--- src/rtl/bus_transfer_sequencer.sv ---
// bus_transfer_sequencer: decodes 5-bit source/destination codes into one-hot bus drive and load
// strobes, sequencing drive, settle, load and done over a valid/ready handshake.
module bus_transfer_sequencer #(
    parameter int SETTLE_CYCLES = 1,
    parameter int CNT_W = 16
) (
    input  logic             clk,
    input  logic             clear,
    input  logic             req_valid,
    output logic             req_ready,
    input  logic [4:0]       src_code,
    input  logic [4:0]       dst_code,
    output logic [31:0]      drive_sel,
    output logic [31:0]      load_en,
    output logic             busy,
    output logic             done,
    output logic             err,
    output logic [CNT_W-1:0] xfer_count
);
    typedef enum logic [1:0] {IDLE, DRIVE, LOAD, DONE} state_t;

    // Bus-loadable destinations: R0-R15, HI, LO, PC, MDR, MAR, Y
    localparam logic [31:0] DST_OK = 32'h0333_FFFF;
    localparam logic [3:0] CNT_INIT = 4'(SETTLE_CYCLES - 1);

    state_t state_q, state_d;
    logic [4:0] src_q, src_d, dst_q, dst_d;
    logic [3:0] cnt_q, cnt_d;
    logic flag_q, flag_d;
    logic [31:0] drive_q, drive_d, load_q, load_d;
    logic busy_q, busy_d, done_q, done_d, err_q, err_d, ready_q, ready_d;
    logic [CNT_W-1:0] count_q, count_d;
    logic req_ok;

    assign req_ok = (src_code < 5'd24) && DST_OK[dst_code];

    always_comb begin
        state_d = state_q;
        src_d   = src_q;
        dst_d   = dst_q;
        cnt_d   = cnt_q;
        flag_d  = flag_q;
        drive_d = '0;
        load_d  = '0;
        busy_d  = 1'b1;
        done_d  = 1'b0;
        err_d   = 1'b0;
        ready_d = 1'b0;
        count_d = count_q;
        case (state_q)
            IDLE: begin
                busy_d  = req_valid;
                ready_d = !req_valid;
                if (req_valid) begin
                    src_d  = src_code;
                    dst_d  = dst_code;
                    flag_d = !req_ok;
                    if (req_ok) begin
                        state_d = DRIVE;
                        cnt_d   = CNT_INIT;
                        drive_d = 32'd1 << src_code;
                    end else begin
                        state_d = DONE;
                        done_d  = 1'b1;
                        err_d   = 1'b1;
                    end
                end
            end
            DRIVE: begin
                drive_d = 32'd1 << src_q;
                if (cnt_q == 4'd0) begin
                    state_d = LOAD;
                    load_d  = 32'd1 << dst_q;
                end else begin
                    cnt_d = cnt_q - 4'd1;
                end
            end
            LOAD: begin
                state_d = DONE;
                done_d  = 1'b1;
                err_d   = flag_q;
            end
            DONE: begin
                state_d = IDLE;
                busy_d  = 1'b0;
                ready_d = 1'b1;
                count_d = flag_q ? count_q : count_q + 1'b1;
            end
            default: state_d = IDLE;
        endcase
    end

    always_ff @(posedge clk) begin
        if (clear) begin
            state_q <= IDLE;
            src_q   <= '0;
            dst_q   <= '0;
            cnt_q   <= '0;
            flag_q  <= 1'b0;
            drive_q <= '0;
            load_q  <= '0;
            busy_q  <= 1'b0;
            done_q  <= 1'b0;
            err_q   <= 1'b0;
            ready_q <= 1'b1;
            count_q <= '0;
        end else begin
            state_q <= state_d;
            src_q   <= src_d;
            dst_q   <= dst_d;
            cnt_q   <= cnt_d;
            flag_q  <= flag_d;
            drive_q <= drive_d;
            load_q  <= load_d;
            busy_q  <= busy_d;
            done_q  <= done_d;
            err_q   <= err_d;
            ready_q <= ready_d;
            count_q <= count_d;
        end
    end

    assign req_ready  = ready_q;
    assign drive_sel  = drive_q;
    assign load_en    = load_q;
    assign busy       = busy_q;
    assign done       = done_q;
    assign err        = err_q;
    assign xfer_count = count_q;
endmodule

--- config.mk ---
export PLATFORM = ihp-sg13g2
export DESIGN_NAME = bus_transfer_sequencer
export DESIGN_NICKNAME = d
export VERILOG_FILES = /design/src/rtl/bus_transfer_sequencer.sv
export SDC_FILE = /design/constraint.sdc
export NUM_CORES = 1
export LEC_CHECK = 0
export BUFFER_PORTS_ARGS = -buffer_cell sg13g2_buf_2
export CAP_MARGIN = 20
export CORE_ASPECT_RATIO = 2
export CORE_UTILIZATION = 50
export CTS_CLUSTER_SIZE = 7
export DETAILED_ROUTE_END_ITERATION = 10
export GPL_ROUTABILITY_DRIVEN = 0
export PLACE_DENSITY = 0.75
export SLEW_MARGIN = 20
export SYNTH_ARGS = -nofsm -noshare
export SYNTH_HDL_FRONTEND = slang
export SYNTH_SLANG_ARGS = --single-unit
--- constraint.sdc ---
create_clock -name clk -period 2.02 [get_ports clk]
set_input_delay 0.202 -clock clk [delete_from_list [all_inputs] [get_ports clk]]
set_output_delay 0.202 -clock clk [all_outputs]
set_load 0.05 [all_outputs]
==> flow_metrics.tcl, run 1 <==
set metrics [dict create \
    status "complete, but fails checks" \
    violations "fanout limit" \
    drt_first_pass_iters 4 \
    drv_cap 0 \
    drv_fanout 1 \
    cts_made_buffers 17 \
    end_kind "flip-flop" \
    critPathLaunch "flag_q" \
    cp.arrival_ps 1520 \
    post-route-period-util_pct 66.7 \
    nFillCells 800 \
    stdcell_area_um2 10500 \
    cts_tree "built" \
    synth.avg_cell_area_um2 18.4 \
    fin_skew_ps 11.4 \
    area_delta_synth_final_pct 29.0 \
    drc 0 \
    antenna_found_initial 0 \
    layout.nets 670 \
    overflow 0 \
    timing.rr.start "flag_q" \
    pre_cts_slack_ps 707 \
    regArea_um2 4950 \
    synth.ff_latch_count 101 \
    wl_um 14700 \
    finalHoldViolCount 0 \
    num_rows 47 \
    synth_warnings 1 \
    vias 3582 \
    finalWorstSetupSlack_ps 672 \
    slew_viol_final 0 \
    holdCritStartpoint "clear" \
    min_period_ps 1350 \
    routedWlPerCell_um 22.1 \
    nWellTaps 0 \
    grt_use_total_pct 7.83 \
    dp_hpwl_um 11900 \
    die_h_um 215 \
    yosysSeqAreaShare_pct 61.0 \
    cts-resized-gates 0 \
    cts_max_level 4 \
    fmax_ghz 0.742 \
    avgViaCountPerCell 5.38 \
    metal3_length_um 5360 \
    metal2_length_um 8710 \
    synthCells 440 \
    numClockSinks 101 \
    multi_input_area_um2 2830 \
    cp.required_ps 2190 \
    start_util_pct 50.9 \
    grt_pass1_wl_um 22700 \
    grt_max_degree 17 \
    core-area_um2 15900 \
    die_w_um 125 \
    rsz0062_at_grt "no" \
    placed_area_um2 9650 \
    root_buffer "buf_8" \
    synth.distinct_cells 35 \
    drive_gt1_share_pct 19.2 \
    ioPinCount 97 \
    powerDensity_nw_per_um2 455 \
    grt_pass1_vias 3451 \
    tightestPinTransition_ps 429 \
    clkTransAtPathRegs_ps 30 \
    peakVddDrop_v 0.00564 \
    clkLatencyLatePin_ps 300 \
    crit_path_start_kind "flip-flop" \
    worstHoldPathType "in2reg" \
    routed-wl-metal4_um 639 \
    crit_type "reg2reg" \
    ant_nets 0 \
    tns_ps 0 \
    die-area_um2 26900 \
    worst-path-max-fanout 8 \
    antenna_cells 0 \
    port_buffers 96 \
    clk_path_buf_depth 2 \
    slew_headroom_pct 82.9 \
    syn_area_um2 8110 \
    drtIter0Drc 292 \
    setup_viol 0 \
    p_leak_nw 401 \
    postCtsHoldBufs 0 \
    cts_setup_buffers 0 \
]
cells in the mapped netlist (all sizes together):
library cell,count,area share [%]
dfrbpq,101,61
nand2,52,4.7
a21oi,46,5.1
nor2,45,4.0
nand3,34,3.8
buf,22,2.8
nor3,19,2.4
inv,17,1.2
nand2b,15,1.7
nor2b,15,1.7
o21ai,13,1.5
nor4,9,1.9
and3,8,1.3
or3,8,1.3
and2,7,0.78
mux2,6,1.3
nand3b,5,0.78
and4,3,0.54
nand4,3,0.40
or2,3,0.36
or4,3,0.54
xnor2,3,0.54
a21o,1,0.16
a22oi,1,0.13
tiehi,1,0.089
worst paths after layout:
path	endpoint	slack [ps]	depth (start not counted)
setup / recovery	xfer_count[14]	670	4
hold / removal	state_q[0]	70	2
setup reg to reg	xfer_count[14]	670	4
hold reg to reg	cnt_q[3]	300	2
where the power goes:
group / switching [W] / total, W / internal [W]
logic: 0.000164 / 0.000229 / 0.0000649
clock network: 0.000563 / 0.00176 / 0.00120
registers: 0.0000167 / 0.00277 / 0.00275
total: 0.000744 / 0.00476 / 0.00402
worst max-delay path, cell delays in order (launching register included):
cell and delay [ps]:
dfrbpq_1 190, nand3b_1 310, or4_1 380, nor4_2 150, mux2_1 200
placed cells by master, fill, tap and decap left out, types with 2 or more instances in the layout:
cell type / count
nand3b_1: 5
xnor2_1: 3
nor4_2: 5
nor4_1: 4
buf_16: 16
mux2_1: 6
tiehi: 101
or2_1: 2
dfrbpq_1: 101
or3_2: 4
nand2_1: 52
and3_1: 8
nor2b_1: 14
and2_1: 7
or3_1: 4
inv_1: 27
o21ai_1: 13
nor2_1: 45
nand2b_1: 15
and4_1: 3
or4_1: 3
nor3_2: 3
nand4_1: 3
nand3_1: 34
buf_2: 96
buf_1: 24
nor3_1: 16
a21oi_1: 46
cell families after synthesis:
kind of cell / count (synthesis) / synth area share [%]
other cells: 1 / 0.0895
xor+xnor: 3 / 0.537
compound gates: 61 / 6.89
simple gates: 229 / 26.1
buf+inv: 39 / 4.00
flops: 101 / 61.0
mux: 6 / 1.34
routing by layer:
layer,up-vias,track usage (%),part of all wire (%)
Metal3,102,9.54,36
Metal2,1560,23.3,59
Metal4,0,0.393,4.3
Metal1,1920,-,-
Metal5,-,0,0
registers in the layout (all words and copies together) (netlist names):
signal      count
state_q         2
src_q           5
done            1
busy            1
cnt_q           4
drive_sel      32
xfer_count     16
err             1
req_ready       1
dst_q           5
load_en        32
flag_q          1
layout make-up:
| type | count | area share, % |
|---|---|---|
| inverters | 17 | 0.902 |
| tie cells | 101 | 7.01 |
| repair buffers | 120 | 9.99 |
| flip-flops and latches | 101 | 47.3 |
| clock buffers | 17 | 7.16 |
| clock inverters | 11 | 0.572 |
| multi-input cells | 299 | 27.1 |
metrics by stage:
stage / util (%) / power [W] / hold WS, ps / cells
floorplan: - / 0.00296 / 267 / 540
global placement: 60.5 / 0.00301 / 291 / 638
detailed placement: 60.5 / 0.00302 / 298 / 638
CTS: 65.6 / 0.00480 / 52.1 / 666
global route: 65.6 / 0.00490 / 49.5 / 666
finish: 65.6 / 0.00476 / 69.2 / 666
Power figures use the tool's default switching activity.
==> run 2, diff against run 1 <==
--- a/config.mk
+++ b/config.mk
@@ -5,6 +5,7 @@
 export SDC_FILE = /design/constraint.sdc
 export NUM_CORES = 1
 export LEC_CHECK = 0
+export ABC_AREA = 1
 export BUFFER_PORTS_ARGS = -buffer_cell sg13g2_buf_2
 export CAP_MARGIN = 20
 export CORE_ASPECT_RATIO = 2
@@ -12,7 +13,7 @@
 export CTS_CLUSTER_SIZE = 7
 export DETAILED_ROUTE_END_ITERATION = 10
 export GPL_ROUTABILITY_DRIVEN = 0
-export PLACE_DENSITY = 0.75
+export PLACE_DENSITY = 0.76
 export SLEW_MARGIN = 20
 export SYNTH_ARGS = -nofsm -noshare
 export SYNTH_HDL_FRONTEND = slang
==> constraint.sdc (replaced) <==
create_clock -name clk -period 1.3 [get_ports clk]
set_input_delay 0.13 -clock clk [delete_from_list [all_inputs] [get_ports clk]]
set_output_delay 0.13 -clock clk [all_outputs]
set_load 0.05 [all_outputs]
==> flow_metrics.tcl, run 2 <==
set metrics [dict create \
    tightestPinTransition_ps 257 \
    fmax_ghz 0.684 \
    finalHoldViolCount 0 \
    metal3_length_um 5520 \
    yosysTopAreaCell "dfrbpq_1" \
    synthCells 426 \
    multi_input_area_um2 2410 \
    cp.arrival_ps 1630 \
    synth_common_cells "dfrbpq_1 (101), nand2_1 (57), nor3_1 (45)" \
    synth_area_leaders "dfrbpq_1 (65%), nand2_1 (5.4%), nor3_1 (5.3%), a21oi_1 (4.9%), nor4_1 (3.7%)" \
    tns_ps -710 \
    clkTransAtPathRegs_ps 30 \
    crit_type "reg2reg" \
    slew_headroom_pct 89.7 \
    num_rows 45 \
    min_period_ps 1460 \
    root_buffer "buf_8" \
    vias 3625 \
    place_inst 653 \
    cp.required_ps 1470 \
    fin_skew_ps 9.87 \
    postCtsHoldBufs 0 \
    nFillCells 698 \
    ys.flop_type "dfrbpq_1" \
    dp_hpwl_um 11400 \
    layout_common_cells "buf_2 (107), tiehi (101), dfrbpq_1 (96), buf_1 (53), nand2_1 (52)" \
    drc 0 \
    final_common_cell "buf_2" \
    post-route-period-util_pct 112 \
    cts_made_buffers 17 \
    grt_pass1_vias 3652 \
    layout.cells.non_filler 695 \
    utilization_pct 71.0 \
    metal2_length_um 9160 \
    p_leak_nw 330 \
    synth.most_common_cell "dfrbpq_1" \
    die_w_um 122 \
    grt_max_degree 17 \
    crit_path_start_kind "flip-flop" \
    power_w 0.00767 \
    area_delta_synth_final_pct 37.1 \
    yosysSeqAreaShare_pct 64.7 \
    avgViaCountPerCell 5.22 \
    peakVddDrop_v 0.00706 \
    synth_warnings 1 \
    drtIter0Drc 255 \
    antenna_found_initial 0 \
    drv_cap 0 \
    ioPinCount 97 \
    layout.nets 699 \
    rsz0062_at_grt "yes" \
    start_util_pct 51.8 \
    highest_layer "Metal4" \
    setup_viol 5 \
    overflow 0 \
    ant_nets 0 \
    finalWorstSetupSlack_ps -161 \
    port_buffers 96 \
    clk_path_buf_depth 2 \
    clkLatencyLatePin_ps 300 \
    regArea_um2 4960 \
    end_kind "flip-flop" \
    cts_max_level 4 \
    die_h_um 210 \
    core-area_um2 14800 \
    synth.avg_cell_area_um2 18.0 \
    synth.distinct_cells 19 \
    worstHoldPathType "in2reg" \
    routedWlPerCell_um 21.9 \
    nWellTaps 0 \
    drt_first_pass_iters 4 \
    grt_pass1_wl_um 23900 \
    numClockSinks 101 \
    violations "fanout limit, setup timing" \
    synth.ff_latch_count 101 \
    worst-path-max-fanout 3 \
    status "complete, but fails checks" \
    syn_area_um2 7650 \
    die-area_um2 25700 \
    grt_use_total_pct 8.38 \
    powerDensity_nw_per_um2 731 \
    synth_top_area_share_pct 64.7 \
    wl_um 15300 \
    drive_gt1_share_pct 21.9 \
    pre_cts_slack_ps -123 \
    drv_fanout 1 \
    cts_tree "built" \
    routed-wl-metal4_um 570 \
    antenna_cells 0 \
    slew_viol_final 0 \
]
==> run 2: changes by cell type in the layout (fill, tap and decap cells not counted), moves of 6 or more <==
cell      before  now
nand3_1       34   19
nor2_2         0    8
nor2_1        45   20
nand2b_1      15    1
buf_2         96  107
nor4_1         4   25
mux2_1         6    0
buf_1         24   53
nor3_1        16   43
inv_1         27   48
and3_1         8    0
==> run 2: what timing repair did <==
action                     CTS  global route
pin swaps                    3             5
setup endpoints to repair    4            66
gates resized for setup      8            20
setup buffers                9             7
==> run 2: report_power, final <==
part           internal, W  switching (W)
Sequential         0.00433      0.0000438
Clock              0.00187       0.000896
Combinational     0.000148       0.000385
Total              0.00634        0.00132
==> run 2: kinds of logic after synthesis <==
group	Yosys count	synth area share, %
AO/OA/AOI/OAI	60	7.18
buffers and inverters	59	4.74
other	1	0.0948
AND/OR/NAND/NOR	205	23.3
flip-flops	101	64.7
==> run 2: cell type report <==
type | count | area share [%]
Clock buffer | 17 | 7.14
Clock inverter | 11 | 0.571
Inverter | 39 | 2.09
Multi-Input combinational cell | 265 | 22.9
Sequential cell | 101 | 47.2
Tie cell | 101 | 6.98
Timing Repair Buffer | 161 | 13.1
==> run 2: per-layer routing <==
metal	up-vias	track usage [%]
Metal2	1573	24.5
Metal5	-	0
Metal3	99	10.8
Metal1	1953	-
Metal4	0	0.0723
==> run 2: worst max-delay path: stages, from the launching register on <==
cell and delay, ps:
dfrbpq_2 190, inv_4 30, nand3_1 120, nor2_2 100, nand4_1 110, buf_2 110, nor3_2 90, nand4_1 100
buf_2 110, buf_2 80, nor2_2 60, and2_2 120, nor2_1 40, nor3_2 70
==> run 2: path summary, 6_finish.rpt <==
kind | slack (ps) | startpoint | endpoint | cells past startpoint
max | -160 | flag_q | xfer_count[13] | 13
min | 50 | dst_code[0] | dst_q[0] | 3
max reg2reg | -160 | flag_q | xfer_count[13] | 13
min reg2reg | 280 | src_q[2] | drive_sel[27] | 1
==> run 2: stage by stage <==
step	hold slack, ps	area, µm²
after CTS	38.0	10400
after global routing	38.9	10500
after floorplan	206	8380
after detailed placement	268	9490
after global placement	261	9490
final	54.7	10500
